**config.mk**
```make
export PLATFORM = ihp-sg13g2
export DESIGN_NAME = seq_divider_flat
export DESIGN_NICKNAME = d
export VERILOG_FILES = /design/src/rtl/seq_divider_if.sv /design/src/rtl/seq_divider.sv /design/src/flat_wrapper.sv
export SDC_FILE = /design/constraint.sdc
export NUM_CORES = 1
export LEC_CHECK = 0
export CORE_ASPECT_RATIO = 0.6
export CORE_UTILIZATION = 50
export CTS_CLUSTER_DIAMETER = 200
export DETAILED_ROUTE_END_ITERATION = 7
export DONT_BUFFER_PORTS = 1
export GPL_TIMING_DRIVEN = 0
export PLACE_DENSITY_LB_ADDON = 0.3
export SYNTH_ARGS = -nofsm -noshare
export SYNTH_HDL_FRONTEND = slang
export SYNTH_SLANG_ARGS = --single-unit
```
**constraint.sdc**
```tcl
create_clock -name clk -period 2.5 [get_ports clk]
set_input_delay 0.25 -clock clk [delete_from_list [all_inputs] [get_ports clk]]
set_output_delay 0.25 -clock clk [all_outputs]
set_load 0.01 [all_outputs]
```
**src/rtl/seq_divider_if.sv**
```systemverilog
// Start/busy/done handshake bundle for seq_divider; the dz_err signal exists only
// when DIV_ZERO_ERR_EN is defined.
interface seq_divider_if #(
    parameter int N = 8
);
    logic           start;
    logic [2*N-1:0] dividend;
    logic [N-1:0]   divisor;
    logic           busy;
    logic           done;
    logic [2*N-1:0] quotient;
    logic [N-1:0]   remainder;
`ifdef DIV_ZERO_ERR_EN
    logic           dz_err;

    modport master (
        output start, dividend, divisor,
        input  busy, done, quotient, remainder, dz_err
    );

    modport slave (
        input  start, dividend, divisor,
        output busy, done, quotient, remainder, dz_err
    );
`else
    modport master (
        output start, dividend, divisor,
        input  busy, done, quotient, remainder
    );

    modport slave (
        input  start, dividend, divisor,
        output busy, done, quotient, remainder
    );
`endif
endinterface

```
**src/rtl/seq_divider.sv**
```systemverilog
// Sequential unsigned restoring divider: 2N-bit dividend / N-bit divisor, one quotient
// bit per clock. Define DIV_ZERO_ERR_EN for the one-cycle divide-by-zero path and dz_err.
module seq_divider #(
    parameter int N = 8
) (
    input  logic          clk,
    input  logic          rst,
    seq_divider_if.slave  bus
);
    localparam int CW = $clog2(2*N+1);

    typedef enum logic [1:0] {IDLE, RUN, DONE} state_t;

    state_t         state;
    logic [2*N-1:0] dvd;
    logic [2*N-1:0] q;
    logic [N-1:0]   dsr;
    logic [N-1:0]   r;
    logic [CW-1:0]  count;
`ifdef DIV_ZERO_ERR_EN
    logic           dz_pend;
`endif

    logic [N:0]     r_shift;
    logic [N-1:0]   r_next;
    logic           qbit;
    logic [2*N-1:0] q_next;

    // The stored partial remainder is always below the divisor, so only the shifted
    // value needs the extra bit; the difference after subtraction fits in N bits.
    always_comb begin
        r_shift = {r, dvd[2*N-1]};
        qbit    = (r_shift >= {1'b0, dsr});
        r_next  = qbit ? (r_shift[N-1:0] - dsr) : r_shift[N-1:0];
        q_next  = {q[2*N-2:0], qbit};
    end

    always_ff @(posedge clk or posedge rst) begin
        if (rst) begin
            state         <= IDLE;
            dvd           <= '0;
            q             <= '0;
            dsr           <= '0;
            r             <= '0;
            count         <= '0;
            bus.busy      <= 1'b0;
            bus.done      <= 1'b0;
            bus.quotient  <= '0;
            bus.remainder <= '0;
`ifdef DIV_ZERO_ERR_EN
            dz_pend       <= 1'b0;
            bus.dz_err    <= 1'b0;
`endif
        end else begin
            bus.done <= 1'b0;
            case (state)
                IDLE, DONE: begin
                    state <= IDLE;
                    if (bus.start) begin
                        state    <= RUN;
                        bus.busy <= 1'b1;
                        dvd      <= bus.dividend;
                        dsr      <= bus.divisor;
                        r        <= '0;
                        q        <= '0;
                        count    <= CW'(2*N);
`ifdef DIV_ZERO_ERR_EN
                        dz_pend  <= (bus.divisor == '0);
`endif
                    end
                end
                RUN: begin
`ifdef DIV_ZERO_ERR_EN
                    if (dz_pend) begin
                        state         <= DONE;
                        bus.busy      <= 1'b0;
                        bus.done      <= 1'b1;
                        bus.quotient  <= '1;
                        bus.remainder <= dvd[N-1:0];
                        bus.dz_err    <= 1'b1;
                        dz_pend       <= 1'b0;
                    end else
`endif
                    begin
                        dvd   <= dvd << 1;
                        r     <= r_next;
                        q     <= q_next;
                        count <= count - CW'(1);
                        if (count == CW'(1)) begin
                            state         <= DONE;
                            bus.busy      <= 1'b0;
                            bus.done      <= 1'b1;
                            bus.quotient  <= q_next;
                            bus.remainder <= r_next;
`ifdef DIV_ZERO_ERR_EN
                            bus.dz_err    <= 1'b0;
`endif
                        end
                    end
                end
                default: state <= IDLE;
            endcase
        end
    end
endmodule
```
**src/flat_wrapper.sv**
```systemverilog
// flat-port wrapper written by rule: the top's interface ports become plain ports
module seq_divider_flat 
#(
    parameter int N = 8
)
  (clk, rst, bus_start, bus_dividend, bus_divisor, bus_busy, bus_done, bus_quotient, bus_remainder);
  seq_divider_if #(.N(N)) bus_i ();
  input  logic clk;
  input  logic rst;
  input wire logic [$bits(bus_i.start)-1:0] bus_start;
  input wire logic [$bits(bus_i.dividend)-1:0] bus_dividend;
  input wire logic [$bits(bus_i.divisor)-1:0] bus_divisor;
  output wire logic [$bits(bus_i.busy)-1:0] bus_busy;
  output wire logic [$bits(bus_i.done)-1:0] bus_done;
  output wire logic [$bits(bus_i.quotient)-1:0] bus_quotient;
  output wire logic [$bits(bus_i.remainder)-1:0] bus_remainder;
  assign bus_i.start = bus_start;
  assign bus_i.dividend = bus_dividend;
  assign bus_i.divisor = bus_divisor;
  assign bus_busy = bus_i.busy;
  assign bus_done = bus_i.done;
  assign bus_quotient = bus_i.quotient;
  assign bus_remainder = bus_i.remainder;
  seq_divider #(.N(N)) u_core (.clk(clk), .rst(rst), .bus(bus_i));
endmodule
```
**ihp-sg13g2_excerpts/config.mk**
```make
# Some lines of ihp-sg13g2/config.mk
# The design's config.mk overrides what is set with ?=.
export DONT_USE_CELLS += \
sg13g2_lgcp_1 \
sg13g2_sighold \
sg13g2_slgcp_1 \
sg13g2_dfrbp_2
export IO_PLACER_V ?= Metal2
export IO_PLACER_H ?= Metal3
export MIN_ROUTING_LAYER    ?= Metal2
export MAX_ROUTING_LAYER    ?= Metal5
```
**ihp-sg13g2_excerpts/tech.lef**
```lef
# Some lines of ihp-sg13g2/lef/sg13g2_tech.lef
LAYER Metal1
  TYPE ROUTING ;
  DIRECTION HORIZONTAL ;
  PITCH 0.42 ;
  WIDTH 0.16 ;
END Metal1
LAYER Metal2
  TYPE ROUTING ;
  DIRECTION VERTICAL ;
  PITCH 0.48 ;
  WIDTH 0.20 ;
END Metal2
LAYER Metal3
  TYPE ROUTING ;
  DIRECTION HORIZONTAL ;
  PITCH 0.42 ;
  WIDTH 0.20 ;
END Metal3
LAYER Metal4
  TYPE ROUTING ;
  DIRECTION VERTICAL ;
  PITCH 0.48 ;
  WIDTH 0.20 ;
END Metal4
LAYER Metal5
  TYPE ROUTING ;
  DIRECTION HORIZONTAL ;
  PITCH 0.42 ;
  WIDTH 0.20 ;
END Metal5
# Some lines of ihp-sg13g2/lef/sg13g2_stdcell.lef
SITE CoreSite
  CLASS CORE ;
  SIZE 0.48 BY 3.78 ;
END CoreSite
```
**ihp-sg13g2_excerpts/setRC.tcl**
```tcl
# Some lines of ihp-sg13g2/setRC.tcl
# Resistance in kohm and capacitance in pF, per um of wire. Final timing uses extracted values instead.
set_layer_rc -layer Metal2 -resistance 2.53519E-03 -capacitance 1.69121E-04
set_layer_rc -layer Metal3 -resistance 1.54329E-03 -capacitance 1.82832E-04
set_layer_rc -layer Metal4 -resistance 6.31424E-04 -capacitance 1.66454E-04
set_layer_rc -layer Metal5 -resistance 6.84051E-04 -capacitance 8.57431E-05
set_wire_rc -signal -resistance 2.07259E-03 -capacitance 1.73072E-04
set_wire_rc -clock -resistance 2.48603E-03 -capacitance 1.44812E-04
```
**ihp-sg13g2_excerpts/cells.lib**
```liberty
/* Excerpt of the cell library that the flow read, with its values unchanged. Cells: for some kinds
   of gate, the type with the most instances after synthesis of the first run. It also covers part
   of the worst setup path after synthesis of the first run. Delay tables are given for some arcs of
   that path. Everything else is left out. */
/* ihp-sg13g2/lib/sg13g2_stdcell_typ_1p20V_25C.lib */
library (sg13g2_stdcell_typ_1p20V_25C) {
  delay_model : table_lookup;
  capacitive_load_unit (1,pf);
  leakage_power_unit : "1pW";
  time_unit : "1ns";
  voltage_unit : "1V";
  input_threshold_pct_fall : 50;
  input_threshold_pct_rise : 50;
  nom_temperature : 25;
  nom_voltage : 1.2;
  output_threshold_pct_fall : 50;
  output_threshold_pct_rise : 50;
  slew_lower_threshold_pct_fall : 20;
  slew_lower_threshold_pct_rise : 20;
  slew_upper_threshold_pct_fall : 80;
  slew_upper_threshold_pct_rise : 80;
  operating_conditions (sg13g2_stdcell_typ_1p20V_25C) {
    process : 1;
    temperature : 25;
    voltage : 1.2;
  }
  lu_table_template (TIMING_DELAY_7x7ds1) {
    variable_1 : input_net_transition;
    variable_2 : total_output_net_capacitance;
  }
  cell (sg13g2_a22oi_1) {
    area : 10.8486;
    cell_leakage_power : 138.865;
    pin (Y) {
      direction : "output";
      function : "!((A1*A2)+(B1*B2))";
    }
    pin (A1) {
      direction : "input";
      capacitance : 0.00310361;
      rise_capacitance : 0.00308057;
      fall_capacitance : 0.00312665;
    }
    pin (A2) {
      direction : "input";
      capacitance : 0.00309569;
      rise_capacitance : 0.00314706;
      fall_capacitance : 0.00304433;
    }
    pin (B1) {
      direction : "input";
      capacitance : 0.00303787;
      rise_capacitance : 0.00317505;
      fall_capacitance : 0.0029007;
    }
    pin (B2) {
      direction : "input";
      capacitance : 0.00301539;
      rise_capacitance : 0.00307879;
      fall_capacitance : 0.002952;
    }
  }
  cell (sg13g2_dfrbpq_1) {
    area : 48.9888;
    cell_leakage_power : 510.516;
    pin (Q) {
      direction : "output";
      function : "IQ";
      timing () {
        related_pin : "CLK";
        timing_sense : non_unate;
        timing_type : rising_edge;
        cell_fall (TIMING_DELAY_7x7ds1) {
          index_1 ("0.0186, 0.0966, 0.174, 0.3294, 0.6408, 1.263, 2.5074");
          index_2 ("0.001, 0.0234, 0.039, 0.0648, 0.108, 0.18, 0.3");
          values ( \
            "0.154285, 0.209118, 0.243731, 0.300859, 0.396453, 0.555453, 0.820278", \
            "0.191894, 0.246853, 0.281603, 0.338701, 0.434144, 0.593605, 0.857955", \
            "0.217177, 0.272107, 0.306819, 0.363899, 0.459339, 0.618299, 0.883161", \
            "0.253708, 0.308658, 0.343414, 0.400468, 0.495945, 0.654813, 0.919667", \
            "0.304544, 0.359502, 0.394272, 0.451322, 0.546755, 0.705678, 0.97054", \
            "0.373717, 0.428682, 0.463415, 0.520528, 0.615938, 0.774976, 1.03977", \
            "0.460282, 0.51517, 0.549932, 0.607023, 0.702482, 0.861511, 1.12629" \
          );
        }
      }
    }
    pin (CLK) {
      direction : "input";
      capacitance : 0.00276968;
      rise_capacitance : 0.00296935;
      fall_capacitance : 0.00253673;
    }
    pin (D) {
      direction : "input";
      capacitance : 0.00141962;
      rise_capacitance : 0.00140953;
      fall_capacitance : 0.00142972;
    }
    pin (RESET_B) {
      direction : "input";
      capacitance : 0.00508666;
      rise_capacitance : 0.00509659;
      fall_capacitance : 0.00507838;
    }
    ff (IQ,IQN) {
      clear : "RESET_B'";
      clocked_on : "CLK";
      next_state : "D";
    }
  }
  cell (sg13g2_inv_1) {
    area : 5.4432;
    cell_leakage_power : 63.0032;
    pin (Y) {
      direction : "output";
      function : "!(A)";
    }
    pin (A) {
      direction : "input";
      capacitance : 0.00286745;
      rise_capacitance : 0.0029192;
      fall_capacitance : 0.00281571;
    }
  }
  cell (sg13g2_nand2_1) {
    area : 7.2576;
    cell_leakage_power : 81.2456;
    pin (Y) {
      direction : "output";
      function : "!(A*B)";
    }
    pin (A) {
      direction : "input";
      capacitance : 0.00288593;
      rise_capacitance : 0.00292764;
      fall_capacitance : 0.00284422;
    }
    pin (B) {
      direction : "input";
      capacitance : 0.00297812;
      rise_capacitance : 0.00309603;
      fall_capacitance : 0.0028602;
    }
  }
  cell (sg13g2_o21ai_1) {
    area : 9.072;
    cell_leakage_power : 126.64;
    pin (Y) {
      direction : "output";
      function : "!((A1+A2)*B1)";
      timing () {
        related_pin : "A1";
        timing_sense : negative_unate;
        timing_type : combinational;
        cell_fall (TIMING_DELAY_7x7ds1) {
          index_1 ("0.0186, 0.0966, 0.174, 0.3294, 0.6408, 1.263, 2.5074");
          index_2 ("0.001, 0.0234, 0.039, 0.0648, 0.108, 0.18, 0.3");
          values ( \
            "0.0463427, 0.141384, 0.206096, 0.312835, 0.491527, 0.788969, 1.28459", \
            "0.0732122, 0.176555, 0.241735, 0.348663, 0.527427, 0.824863, 1.32033", \
            "0.089886, 0.206298, 0.274053, 0.382101, 0.560917, 0.858647, 1.35448", \
            "0.11147, 0.254549, 0.329951, 0.444608, 0.626838, 0.925009, 1.42063", \
            "0.137592, 0.328458, 0.419869, 0.550991, 0.749079, 1.05726, 1.55546", \
            "0.166737, 0.433131, 0.552685, 0.716619, 0.949946, 1.29328, 1.81636", \
            "0.199399, 0.565233, 0.732938, 0.954609, 1.25187, 1.66783, 2.264" \
          );
        }
      }
    }
    pin (A1) {
      direction : "input";
      capacitance : 0.00337155;
      rise_capacitance : 0.00346418;
      fall_capacitance : 0.00327892;
    }
    pin (A2) {
      direction : "input";
      capacitance : 0.0033406;
      rise_capacitance : 0.00352754;
      fall_capacitance : 0.00315366;
    }
    pin (B1) {
      direction : "input";
      capacitance : 0.00320963;
      rise_capacitance : 0.00329962;
      fall_capacitance : 0.00311964;
    }
  }
}
```
# --- Use of the excerpt's cells after synthesis of the first run ---
synth_cells_by_type:
  columns: ["cell_type", "n", "area_um2"]
  rows:
  - ["dfrbpq_1", 80, 3919.1]
  - ["nand2_1", 56, 406.4]
  - ["a22oi_1", 31, 336.3]
  - ["inv_1", 24, 130.6]
  - ["o21ai_1", 23, 208.7]
  - ["types not in the excerpt (23)", 146, 1633.0]
  - ["all cells", 360, 6634.1]

# --- Cell delays on the worst setup path before layout of the first run ---
# No wires, ideal clock.
synth_path_start:
  path_type: "register to register"
  launch_clk_at_ns: 0.0000
synth_arcs:
  columns: ["cell_type", "arc", "edges", "input_transition_ns", "fanout", "load_cap_pF", "arc_delay_ns", "out_arrival_ns"]
  rows:
  - ["dfrbpq_1", "CLK to Q", "rise to fall", 0.0000, 4, 0.0129, 0.1743, 0.1743]
  - ["nand2b_1", "A_N to Y", "fall to fall", 0.0485, 2, 0.0060, 0.0967, 0.2710]
  - ["a221oi_1", "B1 to Y", "fall to rise", 0.0540, 5, 0.0164, 0.2467, 0.5177]
  - ["o21ai_1", "A1 to Y", "rise to fall", 0.2710, 6, 0.0167, 0.1967, 0.7144]
  - ["nand4_1", "B to Y", "fall to rise", 0.1429, 1, 0.0039, 0.0809, 0.7953]
  - ["buf_4", "A to X", "rise to rise", 0.0589, 8, 0.0263, 0.1133, 0.9085]
  - ["nand2_2", "A to Y", "rise to fall", 0.0446, 2, 0.0060, 0.0465, 0.9550]
  - ["buf_4", "A to X", "fall to fall", 0.0352, 10, 0.0297, 0.0904, 1.0454]
  - ["or4_1", "B to X", "fall to fall", 0.0378, 1, 0.0029, 0.1952, 1.2406]
  - ["nand3_1", "B to Y", "fall to rise", 0.0419, 1, 0.0014, 0.0390, 1.2796]
synth_capture:
  t_arrival_ns: 1.2796
  required_time_ns: 2.3806
  path_slack_ns: 1.1009

==> results.md, run 1 <==
- Final period utilization: between 70% and 80%
- Leakage: 384 nW
- Class of the most critical setup path: flop to flop
- Routability Congestion: between 0.5 and 0.6
- Final setup vio count: 0
- Largest net degree at the start of global routing: 17
- Pins over their fanout limit: 1
- Clk sinks: 80
- Root Driver: buf_8
- Area delta synth->final: 14.9%
- Skew-Pair Late Insertion Delay: approximately 0.3 ns
- Worst path cell trace: nand2b_1 > a221oi_1 > o21ai_1 > nand4_1 > buf_4 > nand2_2 > buf_4 > buf_1 > or4_1 > nand3_1
- Sum Neg Setup Slack: 0 ns
- Congestion Overflow GR: 0
- Number of DRC markers in iteration 0: around 150
- Dpl cells: 393
- Antenna viol nets, final: 0
- Yosys reg bits: 80
- RSZ-0062 raised after global routing: no
- Top-count cell post-synth: dfrbpq_1
- Layout cell share with drive strength beyond 1: under 10%
- Worst setup SP type: flop
- Vias in the first global route: about 2900
- Top Ports: 53
- Area occupied by multi-input gates: approximately 2400 um^2
- Clock power frac: between 20% and 30%
- Worst-path clk slew: ~0.03 ns
- Syn Nets: 387
- First-pass GRT wire length: between 20000 and 25000 um
- Starting Density: 51.5%
- HP Start: bus_divisor[5]
- Maximum vdd ir drop: roughly 0.011 V
- Seq/Total Area, Yosys: roughly 59%
- Biggest area consumer among synthesized cells: dfrbpq_1
- CP required: about 2.7 ns
- Outcome: finished with violations
- Critical Path Source: u_core.dsr[1]
- CTS resizes: 0
- Register Area: 3920 um^2
- Post-synth cell types: 28
- Via/cell ratio: between 6 and 7
- Max Cap Viol: 0
- Crit path DAT: 2.09 ns
- DRT Pass-1 Iters: 4
- Pint: ~4.1 mW
- Post-CTS setup buffers: 0
- ANT cells: 0
- Residual DRC: 0
- H-Tree Level Count: 4
- Initial antenna violation count: 0
- Crit path max fanout: 8
- Layout Cells excl Fill: 410
- Final Hold Fails: 0
- Critical Path Max Stage Delay: around 0.35 ns
- Hold/Removal Path Class: input pin to flop
- Comb pwr share: 26.4%
- Crit-path most repeated cell: buf_4
- Fmax: between 0.5 and 0.6 GHz
- Worst setup EP type: flop
- Post-synth top area share: 59.1%
- Top cells by count, synth: 80 x dfrbpq_1, 56 x nand2_1, 31 x a22oi_1, 24 x inv_1, 23 x o21ai_1
- Worst-Margin Slew: between 0.3 and 0.4 ns
- Most used DFF post-synth: dfrbpq_1
- DR WL/cell: 31.2 um
- Row Count: 23
- Hold Buf Count CTS: 0
- PD cells: approximately 750 nW/um^2
- Gate count of the mapped netlist: 360
- Warnings from Yosys: 1
- Final Skew: between 0.006 and 0.007 ns
- Die area: about 23000 um^2
- Core box area: roughly 13000 um^2
- Slew headroom: roughly 84%
- RR Startpoint: u_core.dsr[1]
- Mean post-synth cell area: ~18 um^2
- Final #Nets: between 400 and 500
- CP max stage cell: a221oi_1
- CTS tree: built
- Via count: between 2000 and 3000
- Synth top area cells: dfrbpq_1 59%, nand2_1 6.1%, mux2_1 5.7%, a22oi_1 5.1%, o21ai_1 3.1%
- Fill cells: 643
- Minimum clock period: 1.91 ns
- GRT Util Overall: 8.00%
- Die Y: between 100 and 150 um
- Failing checks: max-fanout violations
- Max Root-Sink Buffers: 2
- Post-Syn Area: between 6000 and 7000 um^2
- IO buf count: 0
- Share of power burned in registers: between 40% and 50%
- Tap cell count: 0
- Sw Share: around 27%
- Die Wd: between 150 and 200 um
- Max Transition Viols Final: 0
- Psw: about 1.6 mW
- DRT Wirelength: around 13000 um
- CTS Buf Count: 17
- DPL Wire Length: slightly below 10000 um
worst paths after layout:
check	slack, ns	end	depth (start not counted)
max in group asynchronous	1.74	u_core.bus.quotient[0]	4
worst min-delay path	0.05	u_core.dsr[5]	2
worst min register to register	0.29	u_core.dvd[7]	2
min in group asynchronous	0.37	u_core.dvd[8]	3
worst max-delay path	0.59	u_core.bus.remainder[4]	10
worst max register to register	0.59	u_core.bus.remainder[4]	10
metal layers:
| metal | routed length [um] | up-vias | share of wire [%] | track usage, % |
|---|---|---|---|---|
| Metal5 | 0 | - | 0 | 0 |
| Metal4 | 429 | 0 | 3.4 | 0.197 |
| Metal3 | 6450 | 66 | 50 | 14.5 |
| Metal2 | 5900 | 1298 | 46 | 17.6 |
| Metal1 | - | 1401 | - | - |
per-stage QoR:
stage                     hold slack [ns]  power (mW)  util [%]  instance area [um^2]  setup WS (ns)
after detailed placement            0.282        4.32      53.3                  6870          0.675
after CTS                          0.0398        5.70      59.1                  7620          0.653
final                              0.0530        5.69      59.1                  7620          0.589
after floorplan                     0.262        3.87         -                  6640          0.654
after global routing               0.0309        6.00      59.1                  7620          0.450
after global placement              0.278        4.17      51.5                  6640          0.158
flip-flops by register name, indices dropped and copies added (netlist names):
signal and flops:
u_core.bus.remainder 8, u_core.bus.quotient 16, u_core.dvd 16, u_core.dsr 8, u_core.bus.done 1, u_core.count 5, u_core.q 15, u_core.r 8
u_core.bus.busy 1, u_core.state 2
area by class of cell:
cell class	count	share of cell area, %
inverter	24	1.71
multi-input combinational	235	31.6
clock buffer	17	9.83
timing repair buffer	33	3.14
sequential	80	51.4
buffer	21	2.28
critical path: cells and delay by family, from the launching register on:
kind | cells | cell delay, ns
AOI/OAI and AO/OA | 2 | 0.65
buffers and inverters | 3 | 0.37
DFF | 1 | 0.20
and+or+nand+nor | 5 | 0.56
cells in the final DEF (no fill, tap or decap), types with 7 or more instances in the layout:
cell type / count
nand2b_1: 8
nor3_1: 7
nor2_1: 12
buf_1: 51
inv_1: 24
nand2_1: 56
nand3_1: 15
a22oi_1: 31
dfrbpq_1: 80
mux2_1: 21
nor2b_1: 10
buf_16: 16
o21ai_1: 23
cells by family (layout without fill, tap and decap cells):
family,Yosys count,after routing,share of synthesized area [%]
buffers and inverters,45,95,4.59
xor gates and xnor gates,10,10,2.19
AOI/OAI and AO/OA,67,67,10.4
DFF,80,80,59.1
muxes,22,22,6.04
and+or+nand+nor,136,136,17.7
power by group through the flow:
| stage | clock network (mW) | registers (mW) | logic [mW] |
|---|---|---|---|
| 3_5_place_dp | 0 | 2.85 | 1.47 |
| 3_3_place_gp | 0 | 2.84 | 1.33 |
| 5_1_grt | 1.43 | 2.89 | 1.68 |
| 4_1_cts | 1.38 | 2.84 | 1.49 |
| 6_report | 1.36 | 2.82 | 1.50 |
| 2_1_floorplan | 0 | 2.75 | 1.12 |
No activity file was read; power rests on OpenSTA's default activity.
==> run 2: changes to the inputs <==
--- a/config.mk
+++ b/config.mk
@@ -5,6 +5,7 @@
 export SDC_FILE = /design/constraint.sdc
 export NUM_CORES = 1
 export LEC_CHECK = 0
+export ABC_AREA = 1
 export CORE_ASPECT_RATIO = 0.6
 export CORE_UTILIZATION = 50
 export CTS_CLUSTER_DIAMETER = 200
==> constraint.sdc (replaced) <==
create_clock -name clk -period 1.91 [get_ports clk]
set_input_delay 0.191 -clock clk [delete_from_list [all_inputs] [get_ports clk]]
set_output_delay 0.191 -clock clk [all_outputs]
set_load 0.01 [all_outputs]
==> run 2 against run 1 <==
  * The run still ends with max-fanout violations unresolved
  * Sequential cell count unchanged
  * Synthesized area decreased by 3.7%
  * Total power increased by 29%
  * Final cell count increased by 2.2%
  * Final area decreased by 2.5%
  * Count of clock-buffer cells in the layout unchanged
  * Die area decreased by 2.8%
  * Critical path depth increased by 10
  * Maximum frequency increased by 9.8%
  * Hold slack got worse by 0.033 ns
  * Sequential power increased by 29%
  * Via count decreased by 3.4%
  * Critical endpoint unchanged
  * Largest cell class unchanged
==> results.md, run 2 <==
- RSZ-0062 raised after global routing: no (unchanged)
- Hold/Removal Path Class: input pin to flop (unchanged)
- IO buf count: 0 (unchanged)
- Critical path buffer and inverter count: 3 (unchanged)
- Final setup vio count: 0 (unchanged)
- CTS Buf Count: 17 (unchanged)
- CP required: 2.08 ns (was 2.68 ns)
- Largest net degree at the start of global routing: 17 (unchanged)
- PD cells: 985 nW/um^2 (was 746 nW/um^2)
- Post-synth top area share: 61.4% (was 59.1%)
- Area occupied by multi-input gates: 2120 um^2 (was 2410 um^2)
- DRT Wirelength: 12300 um (was 12800 um)
- Starting Density: 52.8% (was 51.5%)
- RR Startpoint: u_core.dsr[0] (was u_core.dsr[1])
- ANT cells: 0 (unchanged)
- Row Count: 22 (was 23)
- Worst setup EP type: flop (unchanged)
- DPL Wire Length: 9590 um (was 9610 um)
- Layout cell share with drive strength beyond 1: 10.5% (was 5.85%)
- Max Cap Viol: 0 (unchanged)
- Die area: 22200 um^2 (was 22800 um^2)
- Register Area: 3920 um^2 (unchanged)
- Worst path cell trace: inv_4 > nor2_2 > o21ai_1 > nand2_1 > nand2_2 > nand2_2 > nand2_2 > nand2_2 > nand2_2 > nand2_2 > nand2_2 > nand2_2 > nand2_2 > nand2_2 > buf_2 > nand2_2 > buf_4 > nand2_2 > nand3_1 > nand2_1 (was nand2b_1 > a221oi_1 > o21ai_1 > nand4_1 > buf_4 > nand2_2 > buf_4 > buf_1 > or4_1 > nand3_1)
- Design area: 7440 um^2 (was 7620 um^2)
- Leakage: 346 nW (was 384 nW)
- Top cells by count, synth: 80 x dfrbpq_1, 66 x nand2_1, 49 x o21ai_1, 42 x inv_1, 24 x nand3_1 (was 80 x dfrbpq_1, 56 x nand2_1, 31 x a22oi_1, 24 x inv_1, 23 x o21ai_1)
- GRT Util Overall: 7.65% (was 8.00%)
- First-pass GRT wire length: 18900 um (was 20100 um)
- Outcome: finished with violations (unchanged)
- Hold slack: 0.0198 ns (was 0.0530 ns)
- Area delta synth->final: 16.4% (was 14.9%)
- Biggest area consumer among synthesized cells: dfrbpq_1 (unchanged)
- Via count: 2671 (was 2765)
- Slew headroom: 88.6% (was 84.1%)
- Top Ports: 53 (unchanged)
- Worst slack, placed: -0.00627 ns (was 0.675 ns)
- Final Hold Fails: 0 (unchanged)
- HP Start: bus_divisor[7] (was bus_divisor[5])
- Synth top area cells: dfrbpq_1 61%, nand2_1 7.5%, o21ai_1 7.0%, inv_1 3.6%, nand3_1 3.4% (was dfrbpq_1 59%, nand2_1 6.1%, mux2_1 5.7%, a22oi_1 5.1%, o21ai_1 3.1%)
- Fin worst setup slack: 0.170 ns (was 0.589 ns)
- Crit path DAT: 1.91 ns (was 2.09 ns)
- Crit-path most repeated cell: nand2_2 (was buf_4)
- Post-synth cell types: 23 (was 28)
- Most used DFF post-synth: dfrbpq_1 (unchanged)
- Seq/Total Area, Yosys: 61.4% (was 59.1%)
- Via/cell ratio: 6.37 (was 6.74)
- Antenna viol nets, final: 0 (unchanged)
- Number of DRC markers in iteration 0: 157 (was 151)
- Top-count cell post-synth: dfrbpq_1 (unchanged)
- Syn Nets: 393 (was 387)
- Worst-path clk slew: 0.03 ns (about the same)
- Tap cell count: 0 (unchanged)
- CP top delay family: simple AND/OR/NAND/NOR gates (was compound AO/OA/AOI/OAI gates)
- Most frequent cells in the layout: 80 x dfrbpq_1, 66 x nand2_1, 49 x o21ai_1, 43 x buf_1, 42 x inv_1 (was 80 x dfrbpq_1, 56 x nand2_1, 51 x buf_1, 31 x a22oi_1, 24 x inv_1)
- Max Root-Sink Buffers: 2 (unchanged)
- Die Y: 123 um (was 124 um)
- DRT Pass-1 Iters: 4 (unchanged)
- Skew-Pair Late Insertion Delay: 0.29 ns (was 0.30 ns)
- CP max stage cell: dfrbpq_1 (was a221oi_1)
- Initial antenna violation count: 0 (unchanged)
- Maximum vdd ir drop: 0.0149 V (was 0.0114 V)
- Clk sinks: 80 (unchanged)
- Final #Nets: 448 (was 439)
- Failing checks: max-fanout violations (unchanged)
- Final Skew: 0.00622 ns (was 0.00656 ns)
- Critical Path Max Stage Delay: 0.22 ns (was 0.35 ns)
- CTS tree: built (unchanged)
- Layout Cells excl Fill: 419 (was 410)
- Critical Path Source: u_core.dsr[0] (was u_core.dsr[1])
- Core box area: 12100 um^2 (was 12900 um^2)
- Commonest non-fill, non-tap cell in the layout: dfrbpq_1 (unchanged)
- Max Transition Viols Final: 0 (unchanged)
- Worst setup SP type: flop (unchanged)
- Die Wd: 181 um (was 184 um)
- H-Tree Level Count: 4 (unchanged)
- Pins over their fanout limit: 1 (unchanged)
- Congestion Overflow GR: 0 (unchanged)
- Residual DRC: 0 (unchanged)
- Gate count of the mapped netlist: 366 (was 360)
- Warnings from Yosys: 1 (unchanged)
- Post-CTS setup buffers: 0 (unchanged)
- Yosys reg bits: 80 (unchanged)
- Fill cells: 598 (was 643)
- Fmax: 0.575 GHz (was 0.523 GHz)
- Dpl cells: 399 (was 393)
- Post-Syn Area: 6390 um^2 (was 6640 um^2)
- Crit path max fanout: 8 (unchanged)
- Routability Congestion: 0.491 (was 0.519)
- Class of the most critical setup path: flop to flop (unchanged)
- Worst-Margin Slew: 0.285 ns (was 0.399 ns)
- Root Driver: buf_8 (unchanged)
- Mean post-synth cell area: 17.5 um^2 (was 18.4 um^2)
- Minimum clock period: 1.74 ns (was 1.91 ns)
- DR WL/cell: 29.5 um (was 31.2 um)
- Final period utilization: 91.1% (was 76.5%)
- Placed instance area: 6630 um^2 (was 6870 um^2)
- Vias in the first global route: 2774 (was 2947)
- Leading registers by flop count: u_core.bus.quotient: 16 flops, u_core.dvd: 16 flops, u_core.q: 15 flops (unchanged)
-- run 2: metal layers --
layer	global-route usage, %	part of all wire [%]	wire length (um)	vias up
Metal2	16.3	44	5470	1243
Metal1	-	-	-	1372
Metal3	14.4	53	6520	52
Metal4	0.0806	2.8	342	4
Metal5	0	0.041	5	-
-- run 2: through the flow --
step / utilization (%) / total power, mW / TNS, ns
final: 61.5 / 7.33 / 0
after global routing: 61.5 / 7.71 / 0
after CTS: 61.4 / 7.33 / 0
after detailed placement: 54.8 / 5.53 / -0.00627
after global placement: 52.8 / 5.35 / -26.90
after floorplan: - / 4.95 / 0
-- run 2: power by group --
part / total, mW / internal, mW / switching (mW)
registers: 3.63 / 3.30 / 0.336
logic: 1.93 / 0.734 / 1.19
clock network: 1.77 / 1.25 / 0.518
total: 7.33 / 5.28 / 2.05
-- run 2: final timing paths --
path / slack (ns) / to / cells after the start
setup / recovery: 0.17 / u_core.bus.remainder[4] / 20
hold / removal: 0.02 / u_core.dsr[7] / 2
setup reg to reg: 0.17 / u_core.bus.remainder[4] / 20
hold reg to reg: 0.29 / u_core.q[1] / 2
max in group asynchronous: 1.07 / u_core.count[1] / 5
min in group asynchronous: 0.34 / u_core.r[7] / 3
-- run 2: area by class of cell --
class                           count  area share, %
Buffer                             14           1.39
Clock buffer                       17           10.1
Inverter                           44           3.32
Multi-Input combinational cell    228           28.5
Sequential cell                    80           52.7
Timing Repair Buffer               36           4.03
-- run 2: cells by family (layout without fill, tap and decap cells) --
kind of cell,Yosys count,in the layout,synth area share (%)
simple gates,134,134,17.3
flops,80,80,61.4
buf+inv,58,111,5.48
compound gates,76,76,11.5
xor+xnor,13,13,2.95
mux,5,5,1.42
-- run 2: repair_timing --
| action | 4_1_cts | 5_1_grt |
|---|---|---|
| hold buffers | 3 | 0 |
| hold endpoints to repair | 3 | 0 |
| gates resized for setup | 1 | 3 |
| cloned | 0 | 0 |
| endpoints found under the setup margin | 2 | 16 |
==> run 3: changes to the inputs <==
--- a/config.mk
+++ b/config.mk
@@ -7,6 +7,7 @@
 export LEC_CHECK = 0
 export ABC_AREA = 1
 export CORE_ASPECT_RATIO = 0.6
+export CORE_MARGIN = 20
 export CORE_UTILIZATION = 50
 export CTS_CLUSTER_DIAMETER = 200
 export DETAILED_ROUTE_END_ITERATION = 7
@@ -16,3 +17,4 @@
 export SYNTH_ARGS = -nofsm -noshare
 export SYNTH_HDL_FRONTEND = slang
 export SYNTH_SLANG_ARGS = --single-unit
+export TNS_END_PERCENT = 50
==> run 3 against run 2 <==
  * The run still ends with max-fanout violations unresolved
  * Maximum frequency is 0.68% higher
  * Clock skew is 0.0016 ns lower
  * Final cell count is 0.72% lower
  * Critical path depth stayed put
  * Register-to-register slack hardly changed
  * Core utilization is 0.40 points lower
  * Largest cell class unchanged
  * Combinational power hardly changed
  * Via count is 2.2% lower
  * Count of clock-buffer cells in the layout stayed put
  * Critical endpoint unchanged
  * Global-route usage is 0.20 points lower
==> results.md, run 3 (synthesis results as in run 2) <==
- Layout cell share with drive strength beyond 1: 10.6% (was 10.5%)
- Final setup vio count: 0 (unchanged)
- Clk sinks: 80 (unchanged)
- CP required: 2.08 ns (about the same)
- Tap cell count: 0 (unchanged)
- Area delta synth->final: 15.6% (was 16.4%)
- Outcome: finished with violations (unchanged)
- ANT cells: 0 (unchanged)
- GRT Util Overall: 7.44% (was 7.65%)
- Worst setup EP type: flop (unchanged)
- Critical Path Sink: u_core.bus.remainder[4] (unchanged)
- RR Startpoint: u_core.dsr[0] (unchanged)
- Comb pwr share: 26.4% (was 26.3%)
- Crit path max fanout: 8 (unchanged)
- Congestion Overflow GR: 0 (unchanged)
- Largest net degree at the start of global routing: 17 (unchanged)
- GR peak layer: Metal2 (unchanged)
- Residual DRC: 0 (unchanged)
- DRT Wirelength: 12500 um (was 12300 um)
- Routability Congestion: 0.493 (was 0.491)
- Via/cell ratio: 6.28 (was 6.37)
- Class of the most critical setup path: flop to flop (unchanged)
- Slew headroom: 88.8% (was 88.6%)
- DR WL/cell: 30.0 um (was 29.5 um)
- Initial antenna violation count: 0 (unchanged)
- Maximum vdd ir drop: 0.0192 V (was 0.0149 V)
- DR WL Metal3: 6300 um (was 6520 um)
- Commonest non-fill, non-tap cell in the layout: dfrbpq_1 (unchanged)
- Top Ports: 53 (unchanged)
- Pins over their fanout limit: 1 (unchanged)
- Antenna viol nets, final: 0 (unchanged)
- Metal3 Track Usage GR: 13.5% (was 14.4%)
- Die Wd: 186 um (was 181 um)
- Critical Path Source: u_core.dsr[0] (unchanged)
- Share of power burned in registers: 49.4% (was 49.6%)
- Post-CTS setup buffers: 0 (unchanged)
- FF-to-FF setup slack: 0.18 ns (was 0.17 ns)
- Hold/Removal Path Class: input pin to flop (unchanged)
- Fmax: 0.578 GHz (was 0.575 GHz)
- Worst-path clk slew: 0.03 ns (about the same)
- WL Metal4: 222 um (was 342 um)
- Cell count of the worst reg-to-reg path: 20 (unchanged)
- Fill cells: 610 (was 598)
- Worst-Margin Slew: 0.282 ns (was 0.285 ns)
- Minimum clock period: 1.73 ns (was 1.74 ns)
- Die area: 23700 um^2 (was 22200 um^2)
- Most frequent cells in the layout: 80 x dfrbpq_1, 66 x nand2_1, 49 x o21ai_1, 43 x buf_1, 42 x inv_1 (unchanged)
- Via count: 2613 (was 2671)
- PD cells: 993 nW/um^2 (was 985 nW/um^2)
- DRT Metal2 WL: 5950 um (was 5470 um)
- Area occupied by multi-input gates: 2120 um^2 (unchanged)
- Die Y: 128 um (was 123 um)
- Reg-to-Reg End: u_core.bus.remainder[4] (unchanged)
- Max Cap Viol: 0 (unchanged)
- Number of DRC markers in iteration 0: 137 (was 157)
- Total Power: 7.34 mW (was 7.33 mW)
- CTS tree: built (unchanged)
- Failing checks: max-fanout violations (unchanged)
- DPL Wire Length: 9790 um (was 9590 um)
- Clock power frac: 24.2% (was 24.1%)
- Starting Density: 52.8% (unchanged)
- Grt Metal4 use: 0.175% (was 0.0806%)
- Final Skew: 0.00462 ns (was 0.00622 ns)
- Skew-Pair Late Insertion Delay: 0.29 ns (about the same)
- Max Transition Viols Final: 0 (unchanged)
- Max Root-Sink Buffers: 2 (unchanged)
- Final period utilization: 90.5% (was 91.1%)
- IO buf count: 0 (unchanged)
- Crit path DAT: 1.90 ns (was 1.91 ns)
- Leakage: 347 nW (was 346 nW)
- First-pass GRT wire length: 19400 um (was 18900 um)
- RSZ-0062 raised after global routing: no (unchanged)
- CTS Buf Count: 17 (unchanged)
- Util after Layout: 61.1% (was 61.5%)
- Pint: 5.28 mW (about the same)
- Final #Nets: 445 (was 448)
- DRT Pass-1 Iters: 4 (unchanged)
- Leading registers by flop count: u_core.bus.quotient: 16 flops, u_core.dvd: 16 flops, u_core.q: 15 flops (unchanged)
- Root Driver: buf_8 (unchanged)
- Vias in the first global route: 2831 (was 2774)
- H-Tree Level Count: 4 (unchanged)
- Register Area: 3920 um^2 (unchanged)
- Psw: 2.06 mW (was 2.05 mW)
- Sw Share: 28.1% (was 27.9%)
- Core box area: 12100 um^2 (unchanged)
- Row Count: 22 (unchanged)
- Grt Metal2 use: 16.4% (was 16.3%)
- Worst setup SP type: flop (unchanged)
- Final Hold Fails: 0 (unchanged)
run 3: power groups by stage:
stage / combinational [mW] / sequential [mW] / clock [mW]
finish: 1.94 / 3.63 / 1.77
global route: 2.16 / 3.69 / 1.85
CTS: 1.91 / 3.64 / 1.79
detailed placement: 1.88 / 3.66 / 0
global placement: 1.70 / 3.65 / 0
floorplan: 1.39 / 3.56 / 0
run 3: how the worst min path moves through the flow:
stage                    start         endpoint  slack [ns]  depth (start not counted)
3_5_place_dp      u_core.q[14]     u_core.q[14]        0.28                          2
6_report       bus_dividend[0]    u_core.dvd[0]        0.01                          2
3_3_place_gp   u_core.count[4]  u_core.count[4]        0.27                          1
4_1_cts         bus_divisor[1]    u_core.dsr[1]      0.0002                          2
2_1_floorplan  u_core.count[4]  u_core.count[4]        0.26                          1
5_1_grt        bus_dividend[0]    u_core.dvd[0]       0.006                          2
run 3: area by class of cell:
class / count / share of cell area, %
Buffer: 14 / 1.40
Clock buffer: 17 / 10.1
Inverter: 44 / 3.34
Multi-Input combinational cell: 228 / 28.7
Sequential cell: 80 / 53.0
Timing Repair Buffer: 33 / 3.39
run 3: repair_timing:
item / CTS / global route
pin swaps: 0 / 0
hold buffers: 0 / 0
gates resized for setup: 1 / 3
setup endpoints to repair: 1 / 20
run 3: worst max-delay path, cell delays in order, from the launching register on:
cell and delay (ns):
dfrbpq_1 0.21, inv_4 0.04, nor2_2 0.08, o21ai_1 0.11, nand2_1 0.06, nand2_2 0.07, nand2_2 0.04, nand2_2 0.06
nand2_2 0.04, nand2_2 0.07, nand2_2 0.04, nand2_2 0.06, nand2_2 0.05, nand2_2 0.06, nand2_2 0.05, buf_2 0.14
nand2_2 0.08, buf_4 0.13, nand2_2 0.04, nand3_1 0.12, nand2_1 0.05
run 3: per-stage QoR:
step	area (um^2)	instances	worst slack [ns]	setup TNS, ns	hold slack (ns)
CTS	7380	416	0.0747	0	0.000193
floorplan	6390	366	0.123	0	0.259
global placement	6390	366	-0.362	-27.39	0.274
global route	7390	416	0.00446	0	0.00628
detailed placement	6630	399	0.00670	0	0.281
finish	7390	416	0.181	0	0.0116
run 3: per-layer routing:
layer / part of all wire, % / vias to the layer above
Metal1: - / 1361
Metal2: 48 / 1199
Metal5: 0.11 / -
Metal3: 50 / 50
Metal4: 1.8 / 3
